==> src/rtl/alu_seq_ctrl.sv <==
// Multi-cycle sequencer for the alu_regfile datapath: fetches one- or two-beat
// instructions, drives a single EXEC cycle, then commits via WB or redirects the pc.
module alu_seq_ctrl #(
  parameter logic [7:0] PC_RESET    = 8'h00,
  parameter bit         HALT_ON_OVF = 1'b0
) (
  input  logic       clk,
  input  logic       rst,
  input  logic       instr_valid,
  input  logic [7:0] instr_data,
  output logic       instr_ready,
  input  logic [7:0] alu_result,
  input  logic       alu_ovf,
  input  logic       alu_take_branch,
  output logic       RegWrite,
  output logic [1:0] ReadAddr1,
  output logic [1:0] ReadAddr2,
  output logic [1:0] WriteAddr,
  output logic [8:0] WriteData,
  output logic [7:0] Instr_i,
  output logic       ALUSrc1,
  output logic       ALUSrc2,
  output logic [2:0] ALUOp,
  output logic [7:0] pc,
  output logic       redirect,
  output logic       ovf_sticky,
  output logic       halted
);

  localparam int unsigned DW  = 8;
  localparam int unsigned AW  = 2;
  localparam int unsigned OPW = 3;

  typedef enum logic [2:0] {
    S_FETCH = 3'd0,
    S_IMM   = 3'd1,
    S_EXEC  = 3'd2,
    S_WB    = 3'd3,
    S_HALT  = 3'd4
  } state_t;

  state_t r_state;
  state_t w_state_nxt;

  // Decoded instruction latch
  logic [OPW-1:0] r_op,  w_op_nxt;
  logic [AW-1:0]  r_rd,  w_rd_nxt;
  logic [AW-1:0]  r_rs2, w_rs2_nxt;
  logic           r_imm, w_imm_nxt;
  logic [DW-1:0]  r_ipc, w_ipc_nxt;

  logic           r_ready,    w_ready_nxt;
  logic           r_regwrite, w_regwrite_nxt;
  logic [AW-1:0]  r_ra1,      w_ra1_nxt;
  logic [AW-1:0]  r_ra2,      w_ra2_nxt;
  logic [AW-1:0]  r_wa,       w_wa_nxt;
  logic [DW:0]    r_wd,       w_wd_nxt;
  logic [DW-1:0]  r_instr_i,  w_instr_i_nxt;
  logic           r_src1,     w_src1_nxt;
  logic           r_src2,     w_src2_nxt;
  logic [OPW-1:0] r_aluop,    w_aluop_nxt;
  logic [DW-1:0]  r_pc,       w_pc_nxt;
  logic           r_redirect, w_redirect_nxt;
  logic           r_sticky,   w_sticky_nxt;
  logic           r_halted,   w_halted_nxt;

  logic w_xfer;
  logic w_halt;
  logic w_branch;

  assign w_xfer   = instr_valid & r_ready;
  assign w_halt   = HALT_ON_OVF & alu_ovf;
  assign w_branch = alu_take_branch & r_imm;

  // State register
  always_ff @(posedge clk) begin
    if (rst) r_state <= S_FETCH;
    else     r_state <= w_state_nxt;
  end

  // Next-state logic; overflow halt outranks branch, branch outranks writeback
  always_comb begin
    w_state_nxt = r_state;
    case (r_state)
      S_FETCH: if (w_xfer) w_state_nxt = instr_data[0] ? S_IMM : S_EXEC;
      S_IMM:   if (w_xfer) w_state_nxt = S_EXEC;
      S_EXEC: begin
        if (w_halt)        w_state_nxt = S_HALT;
        else if (w_branch) w_state_nxt = S_FETCH;
        else               w_state_nxt = S_WB;
      end
      S_WB:    w_state_nxt = S_FETCH;
      S_HALT:  w_state_nxt = S_HALT;
      default: w_state_nxt = S_FETCH;
    endcase
  end

  // Next values of the registered outputs and the instruction latch
  always_comb begin
    w_op_nxt       = r_op;
    w_rd_nxt       = r_rd;
    w_rs2_nxt      = r_rs2;
    w_imm_nxt      = r_imm;
    w_ipc_nxt      = r_ipc;
    w_regwrite_nxt = 1'b0;
    w_redirect_nxt = 1'b0;
    w_ra1_nxt      = r_ra1;
    w_ra2_nxt      = r_ra2;
    w_wa_nxt       = r_wa;
    w_wd_nxt       = r_wd;
    w_instr_i_nxt  = r_instr_i;
    w_src1_nxt     = r_src1;
    w_src2_nxt     = r_src2;
    w_aluop_nxt    = r_aluop;
    w_pc_nxt       = r_pc;
    w_sticky_nxt   = r_sticky;
    w_ready_nxt    = (w_state_nxt == S_FETCH) || (w_state_nxt == S_IMM);
    w_halted_nxt   = (w_state_nxt == S_HALT);
    case (r_state)
      S_FETCH: begin
        if (w_xfer) begin
          w_pc_nxt  = r_pc + DW'(1);
          w_ipc_nxt = r_pc;
          w_op_nxt  = instr_data[7:5];
          w_rd_nxt  = instr_data[4:3];
          w_rs2_nxt = instr_data[2:1];
          w_imm_nxt = instr_data[0];
          // Register-only form goes straight to EXEC, so selects load now
          if (!instr_data[0]) begin
            w_ra1_nxt   = instr_data[4:3];
            w_ra2_nxt   = instr_data[2:1];
            w_aluop_nxt = instr_data[7:5];
            w_src1_nxt  = 1'b0;
            w_src2_nxt  = 1'b0;
          end
        end
      end
      S_IMM: begin
        if (w_xfer) begin
          w_pc_nxt      = r_pc + DW'(1);
          w_instr_i_nxt = instr_data;
          w_ra1_nxt     = r_rd;
          w_ra2_nxt     = r_rs2;
          w_aluop_nxt   = r_op;
          w_src1_nxt    = (r_rs2 == AW'(3));
          w_src2_nxt    = 1'b1;
        end
      end
      S_EXEC: begin
        w_wd_nxt     = {alu_ovf, alu_result};
        w_sticky_nxt = r_sticky | alu_ovf;
        if (!w_halt) begin
          if (w_branch) begin
            w_pc_nxt       = r_ipc + r_instr_i;
            w_redirect_nxt = 1'b1;
          end else begin
            w_regwrite_nxt = 1'b1;
            w_wa_nxt       = r_rd;
          end
        end
      end
      default: ;
    endcase
  end

  // Output and latch registers
  always_ff @(posedge clk) begin
    if (rst) begin
      r_op       <= '0;
      r_rd       <= '0;
      r_rs2      <= '0;
      r_imm      <= 1'b0;
      r_ipc      <= '0;
      r_ready    <= 1'b1;
      r_regwrite <= 1'b0;
      r_ra1      <= '0;
      r_ra2      <= '0;
      r_wa       <= '0;
      r_wd       <= '0;
      r_instr_i  <= '0;
      r_src1     <= 1'b0;
      r_src2     <= 1'b0;
      r_aluop    <= '0;
      r_pc       <= PC_RESET;
      r_redirect <= 1'b0;
      r_sticky   <= 1'b0;
      r_halted   <= 1'b0;
    end else begin
      r_op       <= w_op_nxt;
      r_rd       <= w_rd_nxt;
      r_rs2      <= w_rs2_nxt;
      r_imm      <= w_imm_nxt;
      r_ipc      <= w_ipc_nxt;
      r_ready    <= w_ready_nxt;
      r_regwrite <= w_regwrite_nxt;
      r_ra1      <= w_ra1_nxt;
      r_ra2      <= w_ra2_nxt;
      r_wa       <= w_wa_nxt;
      r_wd       <= w_wd_nxt;
      r_instr_i  <= w_instr_i_nxt;
      r_src1     <= w_src1_nxt;
      r_src2     <= w_src2_nxt;
      r_aluop    <= w_aluop_nxt;
      r_pc       <= w_pc_nxt;
      r_redirect <= w_redirect_nxt;
      r_sticky   <= w_sticky_nxt;
      r_halted   <= w_halted_nxt;
    end
  end

  assign instr_ready = r_ready;
  assign RegWrite    = r_regwrite;
  assign ReadAddr1   = r_ra1;
  assign ReadAddr2   = r_ra2;
  assign WriteAddr   = r_wa;
  assign WriteData   = r_wd;
  assign Instr_i     = r_instr_i;
  assign ALUSrc1     = r_src1;
  assign ALUSrc2     = r_src2;
  assign ALUOp       = r_aluop;
  assign pc          = r_pc;
  assign redirect    = r_redirect;
  assign ovf_sticky  = r_sticky;
  assign halted      = r_halted;

endmodule
==> config.mk <==
export PLATFORM = asap7
export DESIGN_NAME = alu_seq_ctrl
export DESIGN_NICKNAME = d
export VERILOG_FILES = /design/src/rtl/alu_seq_ctrl.sv
export SDC_FILE = /design/constraint.sdc
export NUM_CORES = 1
export LEC_CHECK = 0
export BUFFER_PORTS_ARGS = -buffer_cell BUFx4_ASAP7_75t_R
export CAP_MARGIN = 5
export CORE_MARGIN = 1.2
export CORE_UTILIZATION = 55
export CORNER = TC
export DETAILED_ROUTE_END_ITERATION = 6
export PLACE_DENSITY_LB_ADDON = 0.1
export SYNTH_ARGS = -nofsm -noshare
export SYNTH_HDL_FRONTEND = slang
export SYNTH_SLANG_ARGS = --single-unit
export TNS_END_PERCENT = 5
==> constraint.sdc <==
# times in ps, capacitances in fF
create_clock -name clk -period 570 [get_ports clk]
set_clock_uncertainty 20 [all_clocks]
set_input_delay 85.5 -clock clk [delete_from_list [all_inputs] [get_ports clk]]
set_output_delay 85.5 -clock clk [all_outputs]
set_load 2 [all_outputs]
==> results.json, run 1 <==
{
  "grt_overflow_total": 0,
  "arrival_ps": 479,
  "first_iter_violations": 132,
  "setup_violations": 0,
  "synth-compound-area-share_pct": 27.8,
  "vias_per_cell": 6.83,
  "reg2reg_depth": 5,
  "critPathBufInv": 0,
  "dp_hpwl_um": 606,
  "cp_max_fo": 29,
  "critPathSlowestCell": "NAND2x1",
  "grt_first_pass_wirelength_mm": 1.37,
  "drt_pass1_iterations": 4,
  "slowest_delay_ps": 134,
  "port_buffers": 61,
  "hold_path_class": "input pin to flip-flop",
  "synth_xor_area_share_pct": 4.47,
  "wl_um": 839,
  "drv_cap": 0,
  "drc_errors": 0,
  "synth_area_um2": 43.1,
  "fillers": 418,
  "diodes": 0,
  "grt_max_degree": 41,
  "rsz0062_at_grt": "false",
  "worst_pin_slew_ps": 242,
  "timing.final.crit_share_pct": 78.8,
  "track_usage_pct": 8.42,
  "clockRootBuffer": "BUFx2",
  "cts-htree-levels": 3,
  "synth_seq_cells": 59,
  "startpoint_type": "flip-flop",
  "endpoint_kind": "flip-flop",
  "die-area_um2": 127,
  "place.gp.congestion": 0.561,
  "ctsLongestPathBuffers": 2,
  "synthCells": 332,
  "die_h_um": 11.2,
  "crit_chain": "AND2x2 > AND3x1 > NAND2x1 > OR2x2 > OA211x2",
  "hold_depth": 2,
  "route.vias.total": 3081,
  "cp.depth": 5,
  "vdd_drop_max_mv": 3.32,
  "async_flop_share_pct": 0,
  "synth_simple_gate_area_share_pct": 16.5,
  "max_freq_mhz": 2230,
  "finalMaxSlewViolations": 0,
  "outcome": "finished, final reports clean",
  "grt_pass1_vias": 2990,
  "io_pins": 62,
  "seqCellArea_um2": 17.2,
  "drive_gt1_share_pct": 46.0,
  "p_leak_nw": 49.8,
  "multi_input_area_um2": 21.7,
  "cts_made_buffers": 9,
  "yosysSeqAreaShare_pct": 39.9,
  "mostFrequentLayoutCells": "61 x BUFx4, 59 x DFFHQNx1, 49 x INVx1, 46 x OA211x2, 31 x NAND2x1",
  "start_util_pct": 56.6,
  "final_hold_viol_count": 0,
  "clk_pin_slew_ps": 35,
  "syn_nets": 354,
  "critPathTopFamily": "simple AND/OR/NAND/NOR gates",
  "layout_commonest_cell": "BUFx4",
  "core_um2": 76.0,
  "layout.nets": 404,
  "area_growth_pct": 19.7,
  "crit_type": "flip-flop to flip-flop",
  "finalCriticalPeriod_ps": 449,
  "cts_setup_buffers": 0,
  "synth_comb_area_leader": "compound AO/OA/AOI/OAI gates",
  "fin_tns_setup_ps": 0,
  "critPathRequiredTime_ps": 600,
  "ys.warnings.count": 1,
  "postRouteAntennaNets": 0,
  "ys.flop_type": "DFFHQNx1",
  "cts-resized-gates": 0,
  "cts_sinks": 59,
  "hold_buffers": 0,
  "syn_area_per_cell_um2": 0.130,
  "clk_latency_ps": 63,
  "synthAdderAreaFrac_pct": 1.69,
  "maxSlewHeadroom_pct": 24.3,
  "num_rows": 32,
  "fp.dieW_um": 11.2,
  "yosysUniqueCellTypes": 31,
  "whs_ps": 34.6,
  "powerDensity_nw_per_um2": 7370,
  "cts_tree": "built",
  "wl_per_cell_um": 1.86
}
power by group:
group / internal (mW) / total (mW) / leakage, nW / switching, mW
clock network: 0.0701 / 0.119 / 3.03 / 0.0490
logic: 0.0538 / 0.102 / 33.6 / 0.0484
registers: 0.146 / 0.159 / 13.2 / 0.0131
synthesized netlist by cell type (3+ instances only):
cell      number  area [um2]
NAND2x1       31        2.71
DFFHQNx1      59        17.2
OR2x2         17        1.49
AOI21x1        8       0.933
OA211x2       46        5.37
OAI21x1        3       0.350
OA21x2         8       0.816
NOR2x1         6       0.525
BUFx2         17        1.24
AO22x1         3       0.394
OR4x1          3       0.306
BUFx6f         3       0.437
AND3x1         5       0.437
INVx1         49        2.14
AOI211x1       8        1.40
AO21x1        22        1.92
XOR2x2         4       0.642
AND2x2         9       0.787
MAJx2          4       0.525
OR3x1          7       0.612
XNOR2x2        8        1.28
per-layer routing:
layer  routed length (um)  GRT usage (%)  share of wire, %
M2                    315           17.8                38
M7                      0              0                 0
M4                     74           3.60               8.8
M5                     42           3.09               5.0
M6                      0              0                 0
M3                    406           16.7                48
logic make-up (layout without fill, tap and decap cells):
kind of cell,after synthesis,in the layout
AOI/OAI and AO/OA,103,103
and+or+nand+nor,80,80
buffers and inverters,73,128
DFF,59,59
xor gates and xnor gates,12,12
adders and majority gates,5,5
worst register-to-register path, stage by stage (launching register included):
cell and delay, ps:
DFFHQNx1 75, AND2x2 52, AND3x1 68, NAND2x1 135, OR2x2 60, OA211x2 27
sequential cells by signal, indices dropped and copies added (netlist names), 2 cells and up:
register   cells
r_rd           2
r_ipc          8
r_state        2
pc             8
r_rs2          2
Instr_i        8
r_op           3
WriteData      9
ALUOp          3
ReadAddr2      2
ReadAddr1      2
WriteAddr      2
stage by stage:
step,cells,worst slack [ps],util [%],instance area [um2],power [mW]
finish,451,121,67.8,51.6,0.380
global route,451,107,67.8,51.6,0.391
CTS,451,126,67.8,51.6,0.381
detailed placement,435,125,64.8,49.3,0.266
global placement,435,133,64.8,49.3,0.266
floorplan,332,257,-,43.1,0.244
cell type report:
class                   instances  share of cell area (%)
multi-input cells             200                    42.1
flip-flops and latches         59                    33.4
repair buffers                 61                    12.1
inverters                      51                    4.44
clock buffers                  14                    3.99
well taps                      64                    3.62
clock inverters                 2                   0.368
worst paths after layout:
kind | startpoint | endpoint | slack (ps)
max reg2reg | halted$_SDFF_PP0_ | r_rd[1]$_SDFFE_PP0P_ | 121
min reg2reg | ReadAddr1[0]$_SDFFE_PP0P_ | ReadAddr1[0]$_SDFFE_PP0P_ | 37
min | rst | ReadAddr2[0]$_SDFFE_PP0P_ | 35
max | halted$_SDFF_PP0_ | r_rd[1]$_SDFFE_PP0P_ | 121
Note: power is estimated with default switching activity, not from simulation.
==> run 2, diff against run 1 <==
--- a/config.mk
+++ b/config.mk
@@ -8,7 +8,7 @@
 export BUFFER_PORTS_ARGS = -buffer_cell BUFx4_ASAP7_75t_R
 export CAP_MARGIN = 5
 export CORE_MARGIN = 1.2
-export CORE_UTILIZATION = 55
+export CORE_UTILIZATION = 51
 export CORNER = TC
 export DETAILED_ROUTE_END_ITERATION = 6
 export PLACE_DENSITY_LB_ADDON = 0.1
==> constraint.sdc (replaced) <==
# times in ps, capacitances in fF
create_clock -name clk -period 392 [get_ports clk]
set_clock_uncertainty 20 [all_clocks]
set_input_delay 58.8 -clock clk [delete_from_list [all_inputs] [get_ports clk]]
set_output_delay 58.8 -clock clk [all_outputs]
set_load 2 [all_outputs]
==> run 2 against run 1 <==
  * Maximum frequency grew 30%
  * Routed wire length grew 0.12%
  * Clock-buffer cell count shrank 1
  * Clock power grew 24%
  * Non-clock buffer count grew 9
  * Combinational power grew 49%
  * Via count shrank 2.2%
  * Global-route usage shrank 0.45 points
  * Utilization shrank 3.8 points
  * Flip-flop and latch count is the same
==> results.json, run 2 (synthesized netlist as in run 1, its figures left out) <==
{
  "hold_depth": 2,
  "timing.final.crit_share_pct": 87.9,
  "port_buffers": 61,
  "vias_per_cell": 6.52,
  "cp_max_fo": 10,
  "die_h_um": 11.6,
  "slowest_delay_ps": 77,
  "cts_made_buffers": 9,
  "max_freq_mhz": 2900,
  "ctsLongestPathBuffers": 2,
  "area_growth_pct": 20.8,
  "start_util_pct": 53.0,
  "critPathBufInv": 1,
  "track_usage_pct": 7.97,
  "stdcell_area_um2": 52.0,
  "grt_overflow_total": 0,
  "drc_errors": 0,
  "cts_setup_buffers": 0,
  "drv_cap": 0,
  "vdd_drop_max_mv": 3.12,
  "reg2reg_depth": 6,
  "drive_gt1_share_pct": 47.2,
  "largest_reg_flops": 9,
  "critPathTopFamily": "compound AO/OA/AOI/OAI gates",
  "hold_path_startpoint": "instr_data[1]",
  "cts_sinks": 59,
  "finalPower_mw": 0.530,
  "p_leak_nw": 50.2,
  "hold_buffers": 0,
  "setup_violations": 0,
  "whs_endpoint": "r_rs2[0]$_SDFFE_PP0P_",
  "crit_type": "flip-flop to flip-flop",
  "num_rows": 33,
  "drt_pass1_iterations": 3,
  "place_area_um2": 50.2,
  "maxSlewHeadroom_pct": 59.1,
  "final_hold_viol_count": 0,
  "route.vias.total": 3014,
  "clockRootBuffer": "BUFx2",
  "grt_first_pass_wirelength_mm": 1.39,
  "r2r-start": "halted$_SDFF_PP0_",
  "fin_tns_setup_ps": 0,
  "endpoint_kind": "flip-flop",
  "core_um2": 81.3,
  "place.gp.congestion": 0.537,
  "clk_latency_ps": 63,
  "cts_tree": "built",
  "rsz0062_at_grt": "false",
  "fp.dieW_um": 11.6,
  "die-area_um2": 134,
  "critPathRequiredTime_ps": 419,
  "worst_pin_slew_ps": 131,
  "cts-resized-gates": 0,
  "postRouteAntennaNets": 0,
  "outcome": "finished, final reports clean",
  "diodes": 0,
  "wl_um": 840,
  "hold_path_class": "input pin to flip-flop",
  "reg2reg_setup_slack_ps": 47,
  "cts-htree-levels": 3,
  "dp_hpwl_um": 645,
  "layout_commonest_cell": "BUFx4",
  "grt_max_degree": 19,
  "io_pins": 62,
  "crit_chain": "INVx3 > OR3x1 > AO21x1 > OA21x2 > OA211x2 > AOI211x1",
  "finalMaxSlewViolations": 0,
  "critPathSlowestCell": "DFFHQNx1",
  "whs_ps": 10.9,
  "grt_pass1_vias": 2899,
  "layout.nets": 413,
  "arrival_ps": 372,
  "mostFrequentLayoutCells": "61 x BUFx4, 59 x DFFHQNx1, 49 x INVx1, 46 x OA211x2, 31 x NAND2x1",
  "first_iter_violations": 60,
  "wl_per_cell_um": 1.82,
  "startpoint_type": "flip-flop",
  "rr_endpoint": "pc[2]$_SDFFE_PP0P_",
  "clk_pin_slew_ps": 36,
  "powerDensity_nw_per_um2": 10200,
  "finalCriticalPeriod_ps": 345
}
==> run 2: report_power, final <==
part | internal (mW) | leakage, nW | switching [mW]
sequential | 0.212 | 13.2 | 0.0180
combinational | 0.0807 | 34.7 | 0.0714
clock | 0.0763 | 2.37 | 0.0712
total | 0.369 | 50.2 | 0.161
==> run 2: through the flow <==
stage | cells | setup WS, ps | util, %
finish | 462 | 47.4 | 64.0
global route | 462 | 32.5 | 64.0
CTS | 462 | 48.7 | 64.0
detailed placement | 446 | 56.8 | 61.7
global placement | 446 | 58.6 | 61.7
floorplan | 332 | 78.6 | -
==> run 2: worst reg2reg max path, stage by stage (launching register included) <==
cell and delay, ps:
DFFHQNx1 77, INVx3 14, OR3x1 51, AO21x1 61
OA21x2 44, OA211x2 47, AOI211x1 15
==> run 2: final cells by class <==
type	count	area, um2
clock inverters	3	0.292
repair buffers	70	7.01
fillers	448	29.3
well taps	66	1.92
flip-flops and latches	59	17.2
inverters	51	2.29
clock buffers	13	1.57
multi-input cells	200	21.7
==> run 2: worst max-delay path by stage <==
stage / startpoint / cells after the start / endpoint / slack [ps]
global route: halted$_SDFF_PP0_ / 6 / pc[2]$_SDFFE_PP0P_ / 32
global placement: halted$_SDFF_PP0_ / 6 / pc[2]$_SDFFE_PP0P_ / 59
detailed placement: halted$_SDFF_PP0_ / 6 / pc[2]$_SDFFE_PP0P_ / 57
floorplan: Instr_i[1]$_SDFFE_PP0P_ / 8 / pc[6]$_SDFFE_PP0P_ / 79
finish: halted$_SDFF_PP0_ / 6 / pc[2]$_SDFFE_PP0P_ / 47
CTS: halted$_SDFF_PP0_ / 6 / pc[2]$_SDFFE_PP0P_ / 49
==> run 2: routing by layer <==
metal	GRT usage [%]	share of wire, %	vias to the layer above	wire length [um]
M3	14.7	46	139	386
M6	0	0	0	0
M4	2.84	7.9	46	66
M5	3.69	5.7	0	48
M7	0	0	-	0
M1	-	-	1238	-
M2	18.0	40	1591	339
==> run 3, diff against run 2 <==
--- a/config.mk
+++ b/config.mk
@@ -12,6 +12,7 @@
 export CORNER = TC
 export DETAILED_ROUTE_END_ITERATION = 6
 export PLACE_DENSITY_LB_ADDON = 0.1
+export RECOVER_POWER = 25
 export SYNTH_ARGS = -nofsm -noshare
 export SYNTH_HDL_FRONTEND = slang
 export SYNTH_SLANG_ARGS = --single-unit
==> run 3 against run 2 <==
  * Hold slack unchanged
  * Register-to-register slack barely moved
  * Flip-flop and latch count did not move
  * Utilization hardly changed
  * Largest power group unchanged
==> results.json, run 3 (synthesized netlist as in run 1, its figures left out) <==
{
  "fin_tns_setup_ps": 0,
  "cts-resized-gates": 0,
  "whs_ps": 10.9,
  "dp_cells": 446,
  "layout_commonest_cell": "BUFx4",
  "timing.final.crit_share_pct": 87.9,
  "port_buffers": 61,
  "vdd_drop_max_mv": 3.54,
  "rr_endpoint": "pc[2]$_SDFFE_PP0P_",
  "critPathBufInv": 1,
  "finalPower_mw": 0.529,
  "crit_chain": "INVx3 > OR3x1 > AO21x1 > OA21x2 > OA211x2 > AOI211x1",
  "ctsLongestPathBuffers": 2,
  "io_pins": 62,
  "postRouteAntennaNets": 0,
  "wl_um": 840,
  "dr_wl_m4_um": 66,
  "wl_per_cell_um": 1.82,
  "fillers": 449,
  "num_rows": 33,
  "rsz0062_at_grt": "false",
  "cts_tree": "built",
  "cts_made_buffers": 9,
  "largest_reg_flops": 9,
  "route.vias.total": 3015,
  "endpoint_kind": "flip-flop",
  "grt_pass1_vias": 2899,
  "drc_errors": 0,
  "crit_type": "flip-flop to flip-flop",
  "reg2reg_setup_slack_ps": 47,
  "reg2reg_depth": 6,
  "diodes": 0,
  "core_um2": 81.3,
  "track_usage_pct": 7.97,
  "m4_usage_pct": 2.84,
  "maxSlewHeadroom_pct": 59.1,
  "drive_gt1_share_pct": 47.2,
  "critPathRequiredTime_ps": 419,
  "setup_violations": 0,
  "fp.dieW_um": 11.6,
  "critPathSlowestCell": "DFFHQNx1",
  "seqCellArea_um2": 17.2,
  "outcome": "finished, final reports clean",
  "place.gp.congestion": 0.537,
  "cp-startpoint": "halted$_SDFF_PP0_",
  "clockRootBuffer": "BUFx2",
  "hold_path_class": "input pin to flip-flop",
  "layout.nets": 413,
  "drt_pass1_iterations": 3,
  "hold_buffers": 0,
  "finalMaxSlewViolations": 0,
  "start_util_pct": 53.0,
  "grt_first_pass_wirelength_mm": 1.39,
  "grt_max_degree": 19,
  "dp_hpwl_um": 645,
  "max_freq_mhz": 2900,
  "grt_overflow_total": 0,
  "slowest_delay_ps": 77,
  "die_h_um": 11.6,
  "final_hold_viol_count": 0,
  "p_leak_nw": 50.1,
  "mostFrequentLayoutCells": "61 x BUFx4, 59 x DFFHQNx1, 49 x INVx1, 46 x OA211x2, 31 x NAND2x1",
  "multi_input_area_um2": 21.7,
  "clk_pin_slew_ps": 36,
  "grtUsagem3_pct": 14.7,
  "clk_latency_ps": 63,
  "cp.depth": 6,
  "crit_path_end": "pc[2]$_SDFFE_PP0P_",
  "grt_busiest_layer": "M2",
  "first_iter_violations": 58,
  "cts_sinks": 59,
  "cts_setup_buffers": 0,
  "drv_cap": 0,
  "arrival_ps": 372,
  "cp_max_fo": 10,
  "r2r-start": "halted$_SDFF_PP0_",
  "finalCriticalPeriod_ps": 345,
  "startpoint_type": "flip-flop",
  "vias_per_cell": 6.53,
  "worst_pin_slew_ps": 131,
  "route.m3.wl_um": 386,
  "grt_use_m2_pct": 18.0,
  "area_growth_pct": 20.7,
  "finalNonFillerCells": 462,
  "powerDensity_nw_per_um2": 10200,
  "critPathTopFamily": "compound AO/OA/AOI/OAI gates",
  "cts-htree-levels": 3,
  "wl_m2_um": 339,
  "die-area_um2": 134
}
==> run 3: cell type report <==
cell class	instances	area share, %
Clock inverter	3	0.561
Tap cell	66	3.70
Timing Repair Buffer	70	13.4
Sequential cell	59	33.1
Clock buffer	13	3.03
Inverter	51	4.40
Multi-Input combinational cell	200	41.8
==> run 3: worst min path at each step <==
stage | startpoint | endpoint | cells after the start
after floorplan | ALUOp[0]$_SDFFE_PP0P_ | ALUOp[0]$_SDFFE_PP0P_ | 1
after global placement | ALUOp[2]$_SDFFE_PP0P_ | ALUOp[2]$_SDFFE_PP0P_ | 1
after detailed placement | ALUOp[1]$_SDFFE_PP0P_ | ALUOp[1]$_SDFFE_PP0P_ | 1
after CTS | instr_data[2] | Instr_i[2]$_SDFFE_PP0P_ | 2
after global routing | instr_data[2] | Instr_i[2]$_SDFFE_PP0P_ | 2
final | instr_data[1] | r_rs2[0]$_SDFFE_PP0P_ | 2
==> run 3: stage by stage <==
stage               area (um2)  util [%]  setup WS, ps
global placement          50.2      61.7          58.6
global route              52.0      63.9          32.5
CTS                       52.0      64.0          48.7
detailed placement        50.2      61.7          56.8
floorplan                 43.1         -          78.6
finish                    52.0      63.9          47.4
==> run 3: worst register-to-register path, stage by stage, from the launching register on <==
cell and delay [ps]:
DFFHQNx1 77, INVx3 14, OR3x1 51, AO21x1 61, OA21x2 44, OA211x2 47
AOI211x1 15
==> run 3: report_power, final <==
part / total (mW) / internal (mW) / leakage (nW) / switching [mW]
Clock: 0.147 / 0.0763 / 2.37 / 0.0712
Sequential: 0.230 / 0.212 / 13.2 / 0.0180
Combinational: 0.152 / 0.0805 / 34.6 / 0.0714
Total: 0.529 / 0.369 / 50.1 / 0.161
==> run 3: per-layer routing <==
metal | vias up | part of all wire [%]
M3 | 139 | 46
M7 | - | 0
M5 | 0 | 5.7
M6 | 0 | 0
M1 | 1238 | -
M4 | 46 | 7.9
M2 | 1592 | 40
